## src/rtl/seg_argmax_head.sv

```systemverilog
`default_nettype none
// ============================================================================
// Module   : seg_argmax_head
// Purpose  : Pipelined per-pixel argmax over CNN feature units, with uint8
//            confidence and a per-frame label histogram bank.
// Revision : 1.0 - initial release
// ============================================================================
module seg_argmax_head #(
  parameter int HEIGHT    = -1,
  parameter int WIDTH     = -1,
  parameter int W_HEIGHT  = -1,
  parameter int W_WIDTH   = -1,
  parameter int UINT_BITW = 8,
  parameter int UNITS     = 12,
  parameter int INT_BITW  = 5,
  parameter int FRAC_BITW = 8,
  localparam int V_BITW   = $clog2(W_HEIGHT),
  localparam int H_BITW   = $clog2(W_WIDTH),
  localparam int LBL_BITW = $clog2(UNITS),
  localparam int FX_BITW  = INT_BITW + FRAC_BITW,
  localparam int CNT_BITW = $clog2(HEIGHT * WIDTH + 1)
) (
  input  logic                       clock,
  input  logic                       n_rst,
  input  logic [0:FX_BITW*UNITS-1]   in_feat,
  input  logic [V_BITW-1:0]          in_vcnt,
  input  logic [H_BITW-1:0]          in_hcnt,
  output logic [LBL_BITW-1:0]        out_label,
  output logic [UINT_BITW-1:0]       out_conf,
  output logic [V_BITW-1:0]          out_vcnt,
  output logic [H_BITW-1:0]          out_hcnt,
  output logic                       frame_done,
  input  logic [LBL_BITW-1:0]        hist_sel,
  output logic [CNT_BITW-1:0]        hist_count
);

  localparam int NSTG = LBL_BITW;

  function automatic int stg_cnt(input int s);
    int n;
    n = UNITS;
    for (int i = 0; i < s; i++) n = (n + 1) / 2;
    return n;
  endfunction

  // Level 0 is the raw input; level s is the registered output of tree stage s.
  logic signed [FX_BITW-1:0] w_lvl_val [0:NSTG][UNITS];
  logic [LBL_BITW-1:0]       w_lvl_idx [0:NSTG][UNITS];
  logic signed [FX_BITW-1:0] r_val     [1:NSTG][UNITS];
  logic [LBL_BITW-1:0]       r_idx     [1:NSTG][UNITS];

  always_comb begin
    for (int j = 0; j < UNITS; j++) begin
      w_lvl_val[0][j] = in_feat[j*FX_BITW +: FX_BITW];
      w_lvl_idx[0][j] = LBL_BITW'(j);
      for (int s = 1; s <= NSTG; s++) begin
        w_lvl_val[s][j] = r_val[s][j];
        w_lvl_idx[s][j] = r_idx[s][j];
      end
    end
  end

  generate
    for (genvar s = 1; s <= NSTG; s++) begin : g_stage
      for (genvar j = 0; j < UNITS; j++) begin : g_node
        if (2*j + 1 < stg_cnt(s-1)) begin : g_pair
          logic w_take_hi;
          // Higher index must be strictly greater, so ties keep the lower index.
          assign w_take_hi = w_lvl_val[s-1][2*j+1] > w_lvl_val[s-1][2*j];
          always_ff @(posedge clock or negedge n_rst) begin
            if (!n_rst) begin
              r_val[s][j] <= '0;
              r_idx[s][j] <= '0;
            end else if (w_take_hi) begin
              r_val[s][j] <= w_lvl_val[s-1][2*j+1];
              r_idx[s][j] <= w_lvl_idx[s-1][2*j+1];
            end else begin
              r_val[s][j] <= w_lvl_val[s-1][2*j];
              r_idx[s][j] <= w_lvl_idx[s-1][2*j];
            end
          end
        end else if (2*j < stg_cnt(s-1)) begin : g_pass
          always_ff @(posedge clock or negedge n_rst) begin
            if (!n_rst) begin
              r_val[s][j] <= '0;
              r_idx[s][j] <= '0;
            end else begin
              r_val[s][j] <= w_lvl_val[s-1][2*j];
              r_idx[s][j] <= w_lvl_idx[s-1][2*j];
            end
          end
        end else begin : g_idle
          always_ff @(posedge clock or negedge n_rst) begin
            if (!n_rst) begin
              r_val[s][j] <= '0;
              r_idx[s][j] <= '0;
            end else begin
              r_val[s][j] <= '0;
              r_idx[s][j] <= '0;
            end
          end
        end
      end
    end
  endgenerate

  logic signed [FX_BITW-1:0] w_win_val;
  logic [UINT_BITW-1:0]      w_conf;

  assign w_win_val = w_lvl_val[NSTG][0];

  always_comb begin
    w_conf = w_win_val[FRAC_BITW-1:0];
    if (w_win_val[FX_BITW-1])
      w_conf = '0;
    else if (|w_win_val[FX_BITW-2:FRAC_BITW])
      w_conf = '1;
  end

  // r_live marks pipeline slots filled since reset so flushed zeros never count.
  logic [V_BITW-1:0] r_vdly [NSTG];
  logic [H_BITW-1:0] r_hdly [NSTG];
  logic [NSTG:0]     r_live;

  always_ff @(posedge clock or negedge n_rst) begin
    if (!n_rst) begin
      for (int k = 0; k < NSTG; k++) begin
        r_vdly[k] <= '0;
        r_hdly[k] <= '0;
      end
      r_live    <= '0;
      out_label <= '0;
      out_conf  <= '0;
      out_vcnt  <= '0;
      out_hcnt  <= '0;
    end else begin
      r_vdly[0] <= in_vcnt;
      r_hdly[0] <= in_hcnt;
      for (int k = 1; k < NSTG; k++) begin
        r_vdly[k] <= r_vdly[k-1];
        r_hdly[k] <= r_hdly[k-1];
      end
      r_live    <= {r_live[NSTG-1:0], 1'b1};
      out_label <= w_lvl_idx[NSTG][0];
      out_conf  <= w_conf;
      out_vcnt  <= r_vdly[NSTG-1];
      out_hcnt  <= r_hdly[NSTG-1];
    end
  end

  logic                w_active;
  logic                w_frame_end;
  logic [CNT_BITW-1:0] r_cnt  [UNITS];
  logic [CNT_BITW-1:0] r_bank [UNITS];
  logic [CNT_BITW-1:0] w_next [UNITS];

  assign w_active    = r_live[NSTG] && (int'(out_vcnt) < HEIGHT) && (int'(out_hcnt) < WIDTH);
  assign w_frame_end = r_live[NSTG] && (out_vcnt == V_BITW'(W_HEIGHT - 1))
                                    && (out_hcnt == H_BITW'(W_WIDTH - 1));

  always_comb begin
    for (int k = 0; k < UNITS; k++) begin
      w_next[k] = r_cnt[k];
      if (w_active && (out_label == LBL_BITW'(k)) && (r_cnt[k] != '1))
        w_next[k] = r_cnt[k] + 1'b1;
    end
  end

  // The frame-end snapshot takes w_next so the final pixel lands in this bank.
  always_ff @(posedge clock or negedge n_rst) begin
    if (!n_rst) begin
      for (int k = 0; k < UNITS; k++) begin
        r_cnt[k]  <= '0;
        r_bank[k] <= '0;
      end
      frame_done <= 1'b0;
    end else begin
      for (int k = 0; k < UNITS; k++) begin
        if (w_frame_end) begin
          r_bank[k] <= w_next[k];
          r_cnt[k]  <= '0;
        end else begin
          r_cnt[k]  <= w_next[k];
        end
      end
      frame_done <= w_frame_end;
    end
  end

  always_comb begin
    hist_count = '0;
    if (int'(hist_sel) < UNITS)
      hist_count = r_bank[hist_sel];
  end

endmodule
`default_nettype wire

```

## config.mk

```make
export PLATFORM = asap7
export DESIGN_NAME = seg_argmax_head
export DESIGN_NICKNAME = d
export VERILOG_FILES = /design/src/rtl/seg_argmax_head.sv
export SDC_FILE = /design/constraint.sdc
export NUM_CORES = 1
export LEC_CHECK = 0
export ABC_AREA = 1
export BUFFER_PORTS_ARGS = -buffer_cell BUFx2_ASAP7_75t_R
export CAP_MARGIN = 20
export CORE_MARGIN = 0.75
export CORE_UTILIZATION = 56
export CORNER = TC
export DETAILED_ROUTE_END_ITERATION = 10
export GPL_TIMING_DRIVEN = 0
export PLACE_DENSITY_LB_ADDON = 0.2
export SLEW_MARGIN = 15
export SYNTH_ARGS = -nofsm -noshare
export SYNTH_HDL_FRONTEND = slang
export SYNTH_SLANG_ARGS = --single-unit
```

## constraint.sdc

```tcl
# times in ps, capacitances in fF
create_clock -name clock -period 420 [get_ports clock]
set_clock_uncertainty 5 [all_clocks]
set_input_delay 84 -clock clock [delete_from_list [all_inputs] [get_ports clock]]
set_output_delay 84 -clock clock [all_outputs]
set_load 2 [all_outputs]
```

# Word level (Yosys, flattened, before mapping)
# Index checks and enable logic that the tools add are counted.
# totals
output_inout_bits	78
inputBits	226
reg_bits	566
word_cells	197
# classes
bitwise	13
addsub	12
mux	52
n_reduce_logical	30
n_eq_ne	13
n_lt_le_gt_ge	15
# ops
cell	n
$gt 13x13->1	11
$mux 13	11
$eq 32x32->1 const B	2
$lt 32x1->1 const B	2
$mux 1	33
$logic_and 1x1->1	28
$mux 4	5
$eq 4x3->1 const B	4
$eq 4x4->1 const B	4
$mux 8	2
$add 1x1->1 const B	12
$not 1->1	12
$eq 4x2->1 const B	2
$ge 5x5->1 const B	1
$not 4->5	1
$bmux 1 s4	1
$eq 4x1->1 const B	1
$logic_not 4->1	1
$lt 4x4->1 const B	1
$reduce_or 4->1	1

# Logic depth before layout (Yosys ltp)
# Gate-level depths: netlist of run 1.
# logic_depth
depth_word	7
depth_mapped	12
mapped_depth_nobuf	11

# Worst setup path after synthesis of run 1
# Ideal clock, no wire load.
# synth_path
path_type	in2reg
startpoint	input in_feat[96] (netlist name)
endpoint	register r_val[581] (netlist name)
arrival_ps	295.9
stages	12
t_required_ps	389.9
setup_ps	25.1
path_buffers	1
setup_slack_ps	94.0
path_cell_list	INVx1 > NAND2x1 > NAND2x1 > NOR2x1 > NAND2x1 > NOR2x1 > NAND2x1 > NAND2x1 > AOI21x1 > BUFx3 > NAND2x1 > OAI21x1
# synth_between
elab_chain_cells	2
# synth_rtl
item	line	text
start: declaration	25	input logic [0:FX_BITW*UNITS-1] in_feat,
$gt 13x13->1	69	assign w_take_hi = w_lvl_val[s-1][2*j+1] > w_lvl_val[s-1][2*j];
$mux 13	74	end else if (w_take_hi) begin
end signal: indexed assignment	75	r_val[s][j] <= w_lvl_val[s-1][2*j+1];
end signal: indexed assignment	78	r_val[s][j] <= w_lvl_val[s-1][2*j];
end: declaration	49	logic signed [FX_BITW-1:0] r_val [1:NSTG][UNITS];
# No other way between the ends.
# A chain may end at the register's enable or synchronous reset.

# Final worst setup path of run 1
# layout_path
startpoint	register r_bank[7] (netlist name)
endpoint	output hist_count
# layout_between
elab_chain_cells	4
# layout_rtl
item	line	text
start: declaration	154	logic [CNT_BITW-1:0] r_bank [UNITS];
start signal: indexed assignment	180	r_bank[k] <= w_next[k];
$bmux 1 s4	193	hist_count = r_bank[hist_sel];
$mux 1 (implied by the code) (2 in series)	193	
$mux 1	192	if (int'(hist_sel) < UNITS)
end: declaration	34	output logic [CNT_BITW-1:0] hist_count
# No other way between the ends. The select of a mux whose other input is x is not followed.

==> results of run 1 <==
[stage by stage]
| stage | setup slack, ps | cell area (sq um) | TNS (ps) | util, % |
|---|---|---|---|---|
| 6_report | 42.0 | 457 | 0 | 69.3 |
| 5_1_grt | 29.6 | 457 | 0 | 69.3 |
| 4_1_cts | 38.7 | 456 | 0 | 69.2 |
| 3_5_place_dp | 46.2 | 425 | 0 | 64.5 |
| 3_3_place_gp | -651 | 423 | -319044 | 64.1 |
| 2_1_floorplan | 94.0 | 394 | 0 | - |
[per-layer routing]
| layer | routed length [microns] | share of wire [%] |
|---|---|---|
| M7 | 0 | 0 |
| M4 | 468 | 7.9 |
| M6 | 0 | 0 |
| M3 | 3330 | 57 |
| M2 | 1910 | 32 |
| M5 | 187 | 3.2 |
[area by class of cell]
type                            instances  share of cell area [%]
Tap cell                              238                    1.52
Timing Repair Buffer                  565                    9.52
Sequential cell                       539                    44.7
Multi-Input combinational cell       1209                    28.6
Clock inverter                         11                   0.361
Inverter                              712                    6.85
Tie cell                              540                    5.17
Clock buffer                           41                    2.37
Buffer                                 42                   0.926
[cells in the final DEF, fill, tap and decap left out, types with 6 or more instances in the layout]
master	count
OA21x2	14
MAJx2	22
BUFx2	578
AOI21x1	185
NOR3x1	12
AO21x1	13
NAND2x2	29
AND4x1	20
OR4x1	12
DFFASRHQNx1	539
OAI21x1	124
INVx2	9
AND2x2	21
XNOR2x2	38
NOR2x2	13
NOR2x1	244
AOI22x1	11
XOR2x2	63
BUFx6f	7
OAI22x1	6
BUFx3	13
BUFx24	6
BUFx10	8
NAND2x1	325
AND3x1	12
OR2x2	7
TIEHIx1	540
BUFx16f	25
NAND3x1	20
INVx1	703
BUFx8	7
[power by group through the flow]
| stage | clock, uW | combinational (uW) | sequential, uW |
|---|---|---|---|
| 6_report | 1080 | 1250 | 1600 |
| 5_1_grt | 1140 | 1330 | 1610 |
| 4_1_cts | 1090 | 1260 | 1600 |
| 3_5_place_dp | 0 | 1200 | 1630 |
| 3_3_place_gp | 0 | 1170 | 1650 |
| 2_1_floorplan | 0 | 997 | 1610 |
[cells in the mapped netlist, types with 9 or more instances]
master,instances
AOI21x1,185
NOR2x1,244
AO21x1,13
OAI21x1,124
OR4x1,12
NAND2x1,325
DFFASRHQNx1,539
OA21x2,14
BUFx3,13
XOR2x2,63
AND3x1,12
MAJx2,22
XNOR2x2,38
BUFx2,18
AND2x2,21
INVx1,703
NAND2x2,29
AOI22x1,11
AND4x1,20
NOR2x2,13
NOR3x1,12
INVx2,9
NAND3x1,20
[flip-flops by register name, indices dropped and copies added (netlist names)]
name        cells
r_vdly        128
w_win_val      13
out_hcnt       32
r_bank         12
out_vcnt       32
r_cnt          12
frame_done      1
r_idx          21
r_val         143
out_label       4
r_hdly        128
r_live          5
out_conf        8
[final timing paths]
path	slack [ps]	end	start
setup reg to reg	65	r_val[306]	r_val[449]
hold reg to reg	31	r_vdly[45]	r_vdly[77]
min in group asynchronous	17	r_vdly[67]	n_rst
hold / removal	5	r_val[551]	in_feat[137]
max in group asynchronous	142	r_val[548]	n_rst
setup / recovery	42	hist_count	r_bank[7]
[kinds of logic after synthesis]
kind of cell | count (synthesis) | share of synthesized area (%)
AOI/OAI and AO/OA | 359 | 11.4
xor gates and xnor gates | 105 | 4.56
adders and majority gates | 22 | 0.780
buffers and inverters | 754 | 9.59
DFF | 539 | 55.2
other | 1 | 0.0118
and+or+nand+nor | 723 | 18.5
[tightest hold or removal path: cells and delay by family]
kind	cells	cell delay [ps]
AO/OA/AOI/OAI	1	8
buffers and inverters	1	20
AND/OR/NAND/NOR	1	14
==> impl_metrics.env, run 1 <==
export IMPL_postCtsSetupBuffers=0
export IMPL_netlist_top_cells_area="DFFASRHQNx1, INVx1, NAND2x1"
export IMPL_crit_top_cell="AO21x1"
export IMPL_stdcell_count=3897
export IMPL_worst_ep_arrival_time_ps=289
export IMPL_p_seq_share_pct=40.6
export IMPL_ys_seq_elements=539
export IMPL_clock_fmax_ghz=2.65
export IMPL_cts_tree="built"
export IMPL_n_fill_cell=3173
export IMPL_seq_area_frac_synth_pct=55.2
export IMPL_cts_sinks=539
export IMPL_crit_required_ps=331
export IMPL_clk_latency_ps=105
export IMPL_io_buffers=300
export IMPL_finalCritPeriodShare_pct=90.0
export IMPL_crit_type="reg2out"
export IMPL_synthDistinctLibCells=38
export IMPL_final_antenna_net_count=0
export IMPL_grt_busiest_layer="M3"
export IMPL_grt_pass1_vias=22400
export IMPL_total_power_uw=3930
export IMPL_crit_buf_inv=2
export IMPL_postSynthCellCount=2503
export IMPL_holdPathStages=3
export IMPL_grt_pass1_wl_mm=9.93
export IMPL_drc=0
export IMPL_clkPwrFrac_pct=27.4
export IMPL_cp_max_fo=2
export IMPL_cp_end_kind="primary output"
export IMPL_p_int_uw=2530
export IMPL_root_buffer="BUFx8"
export IMPL_crit_path_start_kind="register"
export IMPL_syn_to_final_growth_pct=23.4
export IMPL_ctsResizeCount=0
export IMPL_clk_pin_slew_worst_paths_ps=22
export IMPL_fp_dieH_microns=27.2
export IMPL_drt_iter0_drc=559
export IMPL_cts_hold_buf=249
export IMPL_crit_path_top_delay_cell="DFFASRHQNx1"
export IMPL_min_path_type="in2reg"
export IMPL_std_cell_rows=95
export IMPL_synth_area_leader_cell="DFFASRHQNx1"
export IMPL_grt_use_m2_pct=20.8
export IMPL_hold_violations=0
export IMPL_rsz0062_at_grt="no"
export IMPL_period_needed_ps=378
export IMPL_insertedDiodeCount=0
export IMPL_gp_congestion=0.583
export IMPL_worst_path_stages=7
export IMPL_power_density_nw_per_um2=8600
export IMPL_die_x_microns=27.2
export IMPL_switching_share_pct=35.6
export IMPL_vias=22200
export IMPL_synth_top_area_share_pct=55.2
export IMPL_avgRoutedWirePerCell_microns=1.51
export IMPL_detailedPlacementHpwl_mm=4.65
export IMPL_peakVddDrop_v=0.00447
export IMPL_status="finished clean"
export IMPL_via_per_inst=5.70
export IMPL_dp_cells=3586
export IMPL_p_sw_uw=1400
export IMPL_track_usage_pct=9.89
export IMPL_grt_overflow=0
export IMPL_critical_path_top_delay_family="compound AO/OA/AOI/OAI gates"
export IMPL_r2r_cells=11
export IMPL_regArea_sq_um=204
export IMPL_ios=304
export IMPL_multi_input_area_sq_um=130
export IMPL_hold_ws_ps=5.43
export IMPL_numCtsBuffers=28
export IMPL_grt_start_max_net_pins=90
export IMPL_finalSetupViolCount=0
export IMPL_start_util_pct=56.2
export IMPL_p_leak_uw=0.273
export IMPL_syn_area_sq_um=370
export IMPL_maxCapViolations=0
export IMPL_power_frac_comb_pct=31.9
export IMPL_synth_ff_type="DFFASRHQNx1"
export IMPL_crit_chain="INVx1 -> AO21x1 -> AO21x1 -> AO21x1 -> NAND2x1 -> AOI21x1 -> BUFx2"
export IMPL_h_tree_depth=1
export IMPL_synthArstFlopShare_pct=100
export IMPL_dr_pass1_iters=4
export IMPL_drv_slew=0
export IMPL_slowest_delay_ps=56
export IMPL_syn_mean_instance_area_sq_um=0.148
export IMPL_m3_usage_pct=23.3
export IMPL_drive_gt1_share_pct=24.0
export IMPL_nets=3863
export IMPL_yosysWarnings=1
export IMPL_max_slew_margin_pct=43.5
export IMPL_routed_wl_mm=5.90
export IMPL_die_area_sq_um=741
export IMPL_m4_usage_pct=1.91
export IMPL_worstMarginPinSlew_ps=181
export IMPL_core_area_sq_um=659
export IMPL_cts_max_path_buffers=3
(Power assumes the default switching activity.)
==> run 2, diff against run 1 <==
--- a/config.mk
+++ b/config.mk
@@ -9,7 +9,7 @@
 export BUFFER_PORTS_ARGS = -buffer_cell BUFx2_ASAP7_75t_R
 export CAP_MARGIN = 20
 export CORE_MARGIN = 0.75
-export CORE_UTILIZATION = 56
+export CORE_UTILIZATION = 55
 export CORNER = TC
 export DETAILED_ROUTE_END_ITERATION = 10
 export GPL_TIMING_DRIVEN = 0
==> run 2 against run 1 <==
Effect of this change: hold slack worse by 0.080 ps; power is 1.7% lower; utilization is 1.1 points lower; maximum frequency is 0.91% higher; register-to-register slack worse by 2 ps; sequential share of layout area is 0.34 points higher; sequential power hardly changed; non-clock buffer count is 37 lower; cell area is 0.75% lower; combinational power hardly changed; first-iteration DRC count is 6.8% lower; wire length is 1.8% lower; critical endpoint unchanged; largest cell class unchanged.
==> impl_metrics.env, run 2 (synthesis gave the netlist of run 1 again) <==
export IMPL_p_leak_uw=0.270
export IMPL_peakVddDrop_v=0.00472
export IMPL_crit_top_cell="AO21x1"
export IMPL_period_needed_ps=375
export IMPL_ios=304
export IMPL_regMostFlops="r_val"
export IMPL_max_slew_margin_pct=39.3
export IMPL_reg_top3="r_val (143), r_hdly (128), r_vdly (128)"
export IMPL_syn_to_final_growth_pct=22.4
export IMPL_fp_dieH_microns=27.4
export IMPL_finalCritPeriodShare_pct=89.2
export IMPL_start_util_pct=55.7
export IMPL_status="finished clean"
export IMPL_h_tree_depth=1
export IMPL_clk_latency_ps=101
export IMPL_placedInstanceArea_sq_um=425
export IMPL_core_area_sq_um=665
export IMPL_routed_wl_mm=5.79
export IMPL_crit_chain="INVx1 -> AO21x1 -> AO21x1 -> AO21x1 -> NAND2x1 -> AOI21x1 -> BUFx2"
export IMPL_cts_tree="built"
export IMPL_dr_pass1_iters=4
export IMPL_std_cell_rows=95
export IMPL_cts_hold_buf=220
export IMPL_crit_path_start_kind="register"
export IMPL_root_buffer="BUFx8"
export IMPL_nets=3826
export IMPL_cp_max_fo=2
export IMPL_clock_fmax_ghz=2.67
export IMPL_largest_reg_flops=143
export IMPL_worst_ep_arrival_time_ps=286
export IMPL_avgRoutedWirePerCell_microns=1.50
export IMPL_grt_start_max_net_pins=89
export IMPL_ctsResizeCount=0
export IMPL_cts_sinks=539
export IMPL_critical_path_top_delay_family="compound AO/OA/AOI/OAI gates"
export IMPL_die_area_sq_um=753
export IMPL_final_common_cell="INVx1"
export IMPL_crit_buf_inv=2
export IMPL_clk_pin_slew_worst_paths_ps=17
export IMPL_grt_overflow=0
export IMPL_stdcell_count=3855
export IMPL_hold_violations=0
export IMPL_p_int_uw=2480
export IMPL_drt_iter0_drc=521
export IMPL_p_seq_share_pct=41.3
export IMPL_insertedDiodeCount=0
export IMPL_dp_cells=3586
export IMPL_cts_max_path_buffers=3
export IMPL_via_per_inst=5.74
export IMPL_io_buffers=300
export IMPL_finalSetupViolCount=0
export IMPL_final_antenna_net_count=0
export IMPL_crit_required_ps=331
export IMPL_numCtsBuffers=28
export IMPL_min_path_type="in2reg"
export IMPL_rsz0062_at_grt="no"
export IMPL_cp_end_kind="primary output"
export IMPL_crit_path_top_delay_cell="DFFASRHQNx1"
export IMPL_drive_gt1_share_pct=23.1
export IMPL_gp_congestion=0.570
export IMPL_clkPwrFrac_pct=26.5
export IMPL_power_frac_comb_pct=32.2
export IMPL_postCtsSetupBuffers=0
export IMPL_die_x_microns=27.4
export IMPL_detailedPlacementHpwl_mm=4.64
export IMPL_grt_pass1_wl_mm=9.83
export IMPL_final_util_pct=68.2
export IMPL_design_area_sq_um=453
export IMPL_vias=22100
export IMPL_drv_slew=0
export IMPL_grt_pass1_vias=22300
export IMPL_drc=0
export IMPL_maxCapViolations=0
export IMPL_layout_common_cells="INVx1, BUFx2, TIEHIx1"
export IMPL_track_usage_pct=9.48
export IMPL_slowest_delay_ps=55
export IMPL_hold_ws_ps=5.35
export IMPL_p_sw_uw=1380
export IMPL_switching_share_pct=35.9
export IMPL_worstMarginPinSlew_ps=194
export IMPL_crit_type="reg2out"
export IMPL_power_density_nw_per_um2=8520
-- run 2: cell count changes in the layout (fill, tap and decap cells not counted), sizes merged --
| cell | delta |
|---|---|
| BUF | -43 |
| CKINVDC | +1 |
-- run 2: cell type report --
cell class	count	area, sq um
inverters	712	31.3
repair buffers	528	40.8
tie cells	540	23.6
fillers	3202	211
well taps	238	6.94
plain buffers	42	4.23
flip-flops and latches	539	204
clock inverters	12	1.84
multi-input cells	1209	130
clock buffers	35	9.93
-- run 2: worst paths after layout --
path | start | endpoint | slack, ps | cells past startpoint
worst max-delay path | r_bank[4] | hist_count | 45 | 7
worst min-delay path | in_feat[52] | r_val[597] | 5 | 2
worst min register to register | r_vdly[11] | out_vcnt[11] | 31 | 1
max in group asynchronous | n_rst | r_hdly[117] | 122 | 6
worst max register to register | r_val[449] | r_val[306] | 64 | 11
min in group asynchronous | n_rst | out_hcnt[7] | 12 | 3
-- run 2: layer usage --
metal  up-vias  GRT usage, %  wire (microns)
M7           -             0               0
M6           0             0               0
M5           2          1.93             191
M4         200          1.64             426
M3         934          22.1            3250
M2       12000          20.3            1920
M1        8942             -               -
-- run 2: metrics by stage --
stage	TNS, ps	power, uW	setup slack [ps]
floorplan	0	2600	94.0
global placement	-317105	2820	-653
detailed placement	0	2830	49.8
CTS	0	3880	39.2
global route	0	4000	34.3
finish	0	3860	45.4
-- run 2: power groups by stage --
stage               logic, uW  clock network (uW)  registers, uW
finish                   1240                1020           1600
detailed placement       1200                   0           1630
floorplan                 997                   0           1610
global route             1310                1080           1610
global placement         1170                   0           1650
CTS                      1250                1040           1600
==> run 3, diff against run 2 <==
--- a/config.mk
+++ b/config.mk
@@ -13,7 +13,7 @@
 export CORNER = TC
 export DETAILED_ROUTE_END_ITERATION = 10
 export GPL_TIMING_DRIVEN = 0
-export PLACE_DENSITY_LB_ADDON = 0.2
+export PLACE_DENSITY_LB_ADDON = 0.15
 export SLEW_MARGIN = 15
 export SYNTH_ARGS = -nofsm -noshare
 export SYNTH_HDL_FRONTEND = slang
==> run 3 against run 2 <==
Effect of this change: via count up 0.20%; count of clock-buffer cells in the layout up 4; sequential power about the same; maximum frequency up 0.32%.
==> impl_metrics.env, run 3 (synthesis gave the netlist of run 1 again) <==
export IMPL_largest_reg_flops=143
export IMPL_drt_iter0_drc=581
export IMPL_regMostFlops="r_val"
export IMPL_finalSetupTns_ps=0
export IMPL_finalWorstSetupSlack_ps=46.5
export IMPL_start_util_pct=55.7
export IMPL_h_tree_depth=1
export IMPL_fp_dieH_microns=27.4
export IMPL_std_cell_rows=95
export IMPL_cts_tree="built"
export IMPL_grt_pass1_wl_mm=9.90
export IMPL_vias=22200
export IMPL_max_slew_margin_pct=45.0
export IMPL_rsz0062_at_grt="no"
export IMPL_numCtsBuffers=28
export IMPL_crit_type="reg2out"
export IMPL_clk_latency_ps=101
export IMPL_drive_gt1_share_pct=23.6
export IMPL_route_m4_wl_microns=401
export IMPL_grt_pass1_vias=22300
export IMPL_core_area_sq_um=665
export IMPL_cts_max_path_buffers=3
export IMPL_final_antenna_net_count=0
export IMPL_cp_end_kind="primary output"
export IMPL_total_power_uw=3900
export IMPL_wl_m3_mm=3.20
export IMPL_crit_required_ps=331
export IMPL_p_leak_uw=0.272
export IMPL_reg_top3="r_val (143), r_hdly (128), r_vdly (128)"
export IMPL_grt_start_max_net_pins=92
export IMPL_status="finished clean"
export IMPL_worst_ep_arrival_time_ps=284
export IMPL_worstMarginPinSlew_ps=176
export IMPL_dr_pass1_iters=4
export IMPL_nets=3846
export IMPL_hold_violations=0
export IMPL_finalSetupViolCount=0
export IMPL_crit_path_start_kind="register"
export IMPL_drc=0
export IMPL_layout_common_cells="INVx1, BUFx2, TIEHIx1"
export IMPL_clk_pin_slew_worst_paths_ps=19
export IMPL_ios=304
export IMPL_routed_wl_mm=5.75
export IMPL_clock_fmax_ghz=2.68
export IMPL_top_layer_used="M5"
export IMPL_drt_m2_wl_mm=1.95
export IMPL_min_path_type="in2reg"
export IMPL_power_density_nw_per_um2=8560
export IMPL_peakVddDrop_v=0.00552
export IMPL_cp_max_fo=2
export IMPL_die_area_sq_um=753
export IMPL_via_per_inst=5.71
export IMPL_insertedDiodeCount=0
export IMPL_detailedPlacementHpwl_mm=4.57
export IMPL_n_fill_cell=3259
export IMPL_final_util_pct=68.5
export IMPL_avgRoutedWirePerCell_microns=1.48
export IMPL_gp_congestion=0.581
export IMPL_track_usage_pct=9.54
export IMPL_cts_sinks=539
export IMPL_hold_ws_ps=4.75
export IMPL_postCtsSetupBuffers=0
export IMPL_die_x_microns=27.4
export IMPL_ctsResizeCount=0
export IMPL_pre_cts_slack_ps=48.7
export IMPL_period_needed_ps=373
export IMPL_maxCapViolations=0
export IMPL_drv_slew=0
export IMPL_finalCritPeriodShare_pct=88.9
export IMPL_io_buffers=300
export IMPL_root_buffer="BUFx8"
export IMPL_final_common_cell="INVx1"
export IMPL_grt_overflow=0
export IMPL_syn_to_final_growth_pct=22.9
-- run 3: through the flow --
step	area [sq um]	cells
detailed placement	425	3586
CTS	455	3875
global placement	423	3580
finish	455	3879
global route	455	3879
floorplan	394	3042
-- run 3: timing repair --
action                                 CTS  global route
hold buffers                           238             4
setup endpoints to repair                0             0
endpoints found under the hold margin  196             3
-- run 3: worst paths after layout --
check	cells after the start	end	start	slack, ps
setup reg to reg	11	r_val[304]	r_val[449]	62
max in group asynchronous	5	r_val[561]	n_rst	183
hold / removal	3	r_val[562]	in_feat[126]	5
min in group asynchronous	3	r_hdly[8]	n_rst	10
hold reg to reg	1	r_vdly[44]	r_vdly[76]	31
setup / recovery	7	hist_count	r_bank[4]	47
-- run 3: critical path, cell delays in order (launching register included) --
cell and delay (ps):
DFFASRHQNx1 56, INVx1 15, AO21x1 24, AO21x1 22, AO21x1 22, NAND2x1 12
AOI21x1 11, BUFx2 23
-- run 3: per-layer routing --
layer / global-route usage [%] / up-vias
M1: - / 8985
M2: 20.6 / 12100
M3: 22.0 / 870
M4: 1.66 / 209
M5: 2.15 / 0
M6: 0 / 0
M7: 0 / -
-- run 3: cell type report --
cell class | count | area [sq um] | share of cell area (%)
Buffer | 42 | 4.23 | 0.929
Clock buffer | 39 | 10.6 | 2.32
Clock inverter | 12 | 1.65 | 0.362
Inverter | 712 | 31.3 | 6.87
Multi-Input combinational cell | 1209 | 130 | 28.7
Sequential cell | 539 | 204 | 44.9
Tap cell | 238 | 6.94 | 1.52
Tie cell | 540 | 23.6 | 5.19
Timing Repair Buffer | 548 | 42.2 | 9.28
-- run 3: where the power goes --
part | internal (uW) | switching [uW]
Sequential | 1470 | 123
Clock | 544 | 512
Combinational | 491 | 754
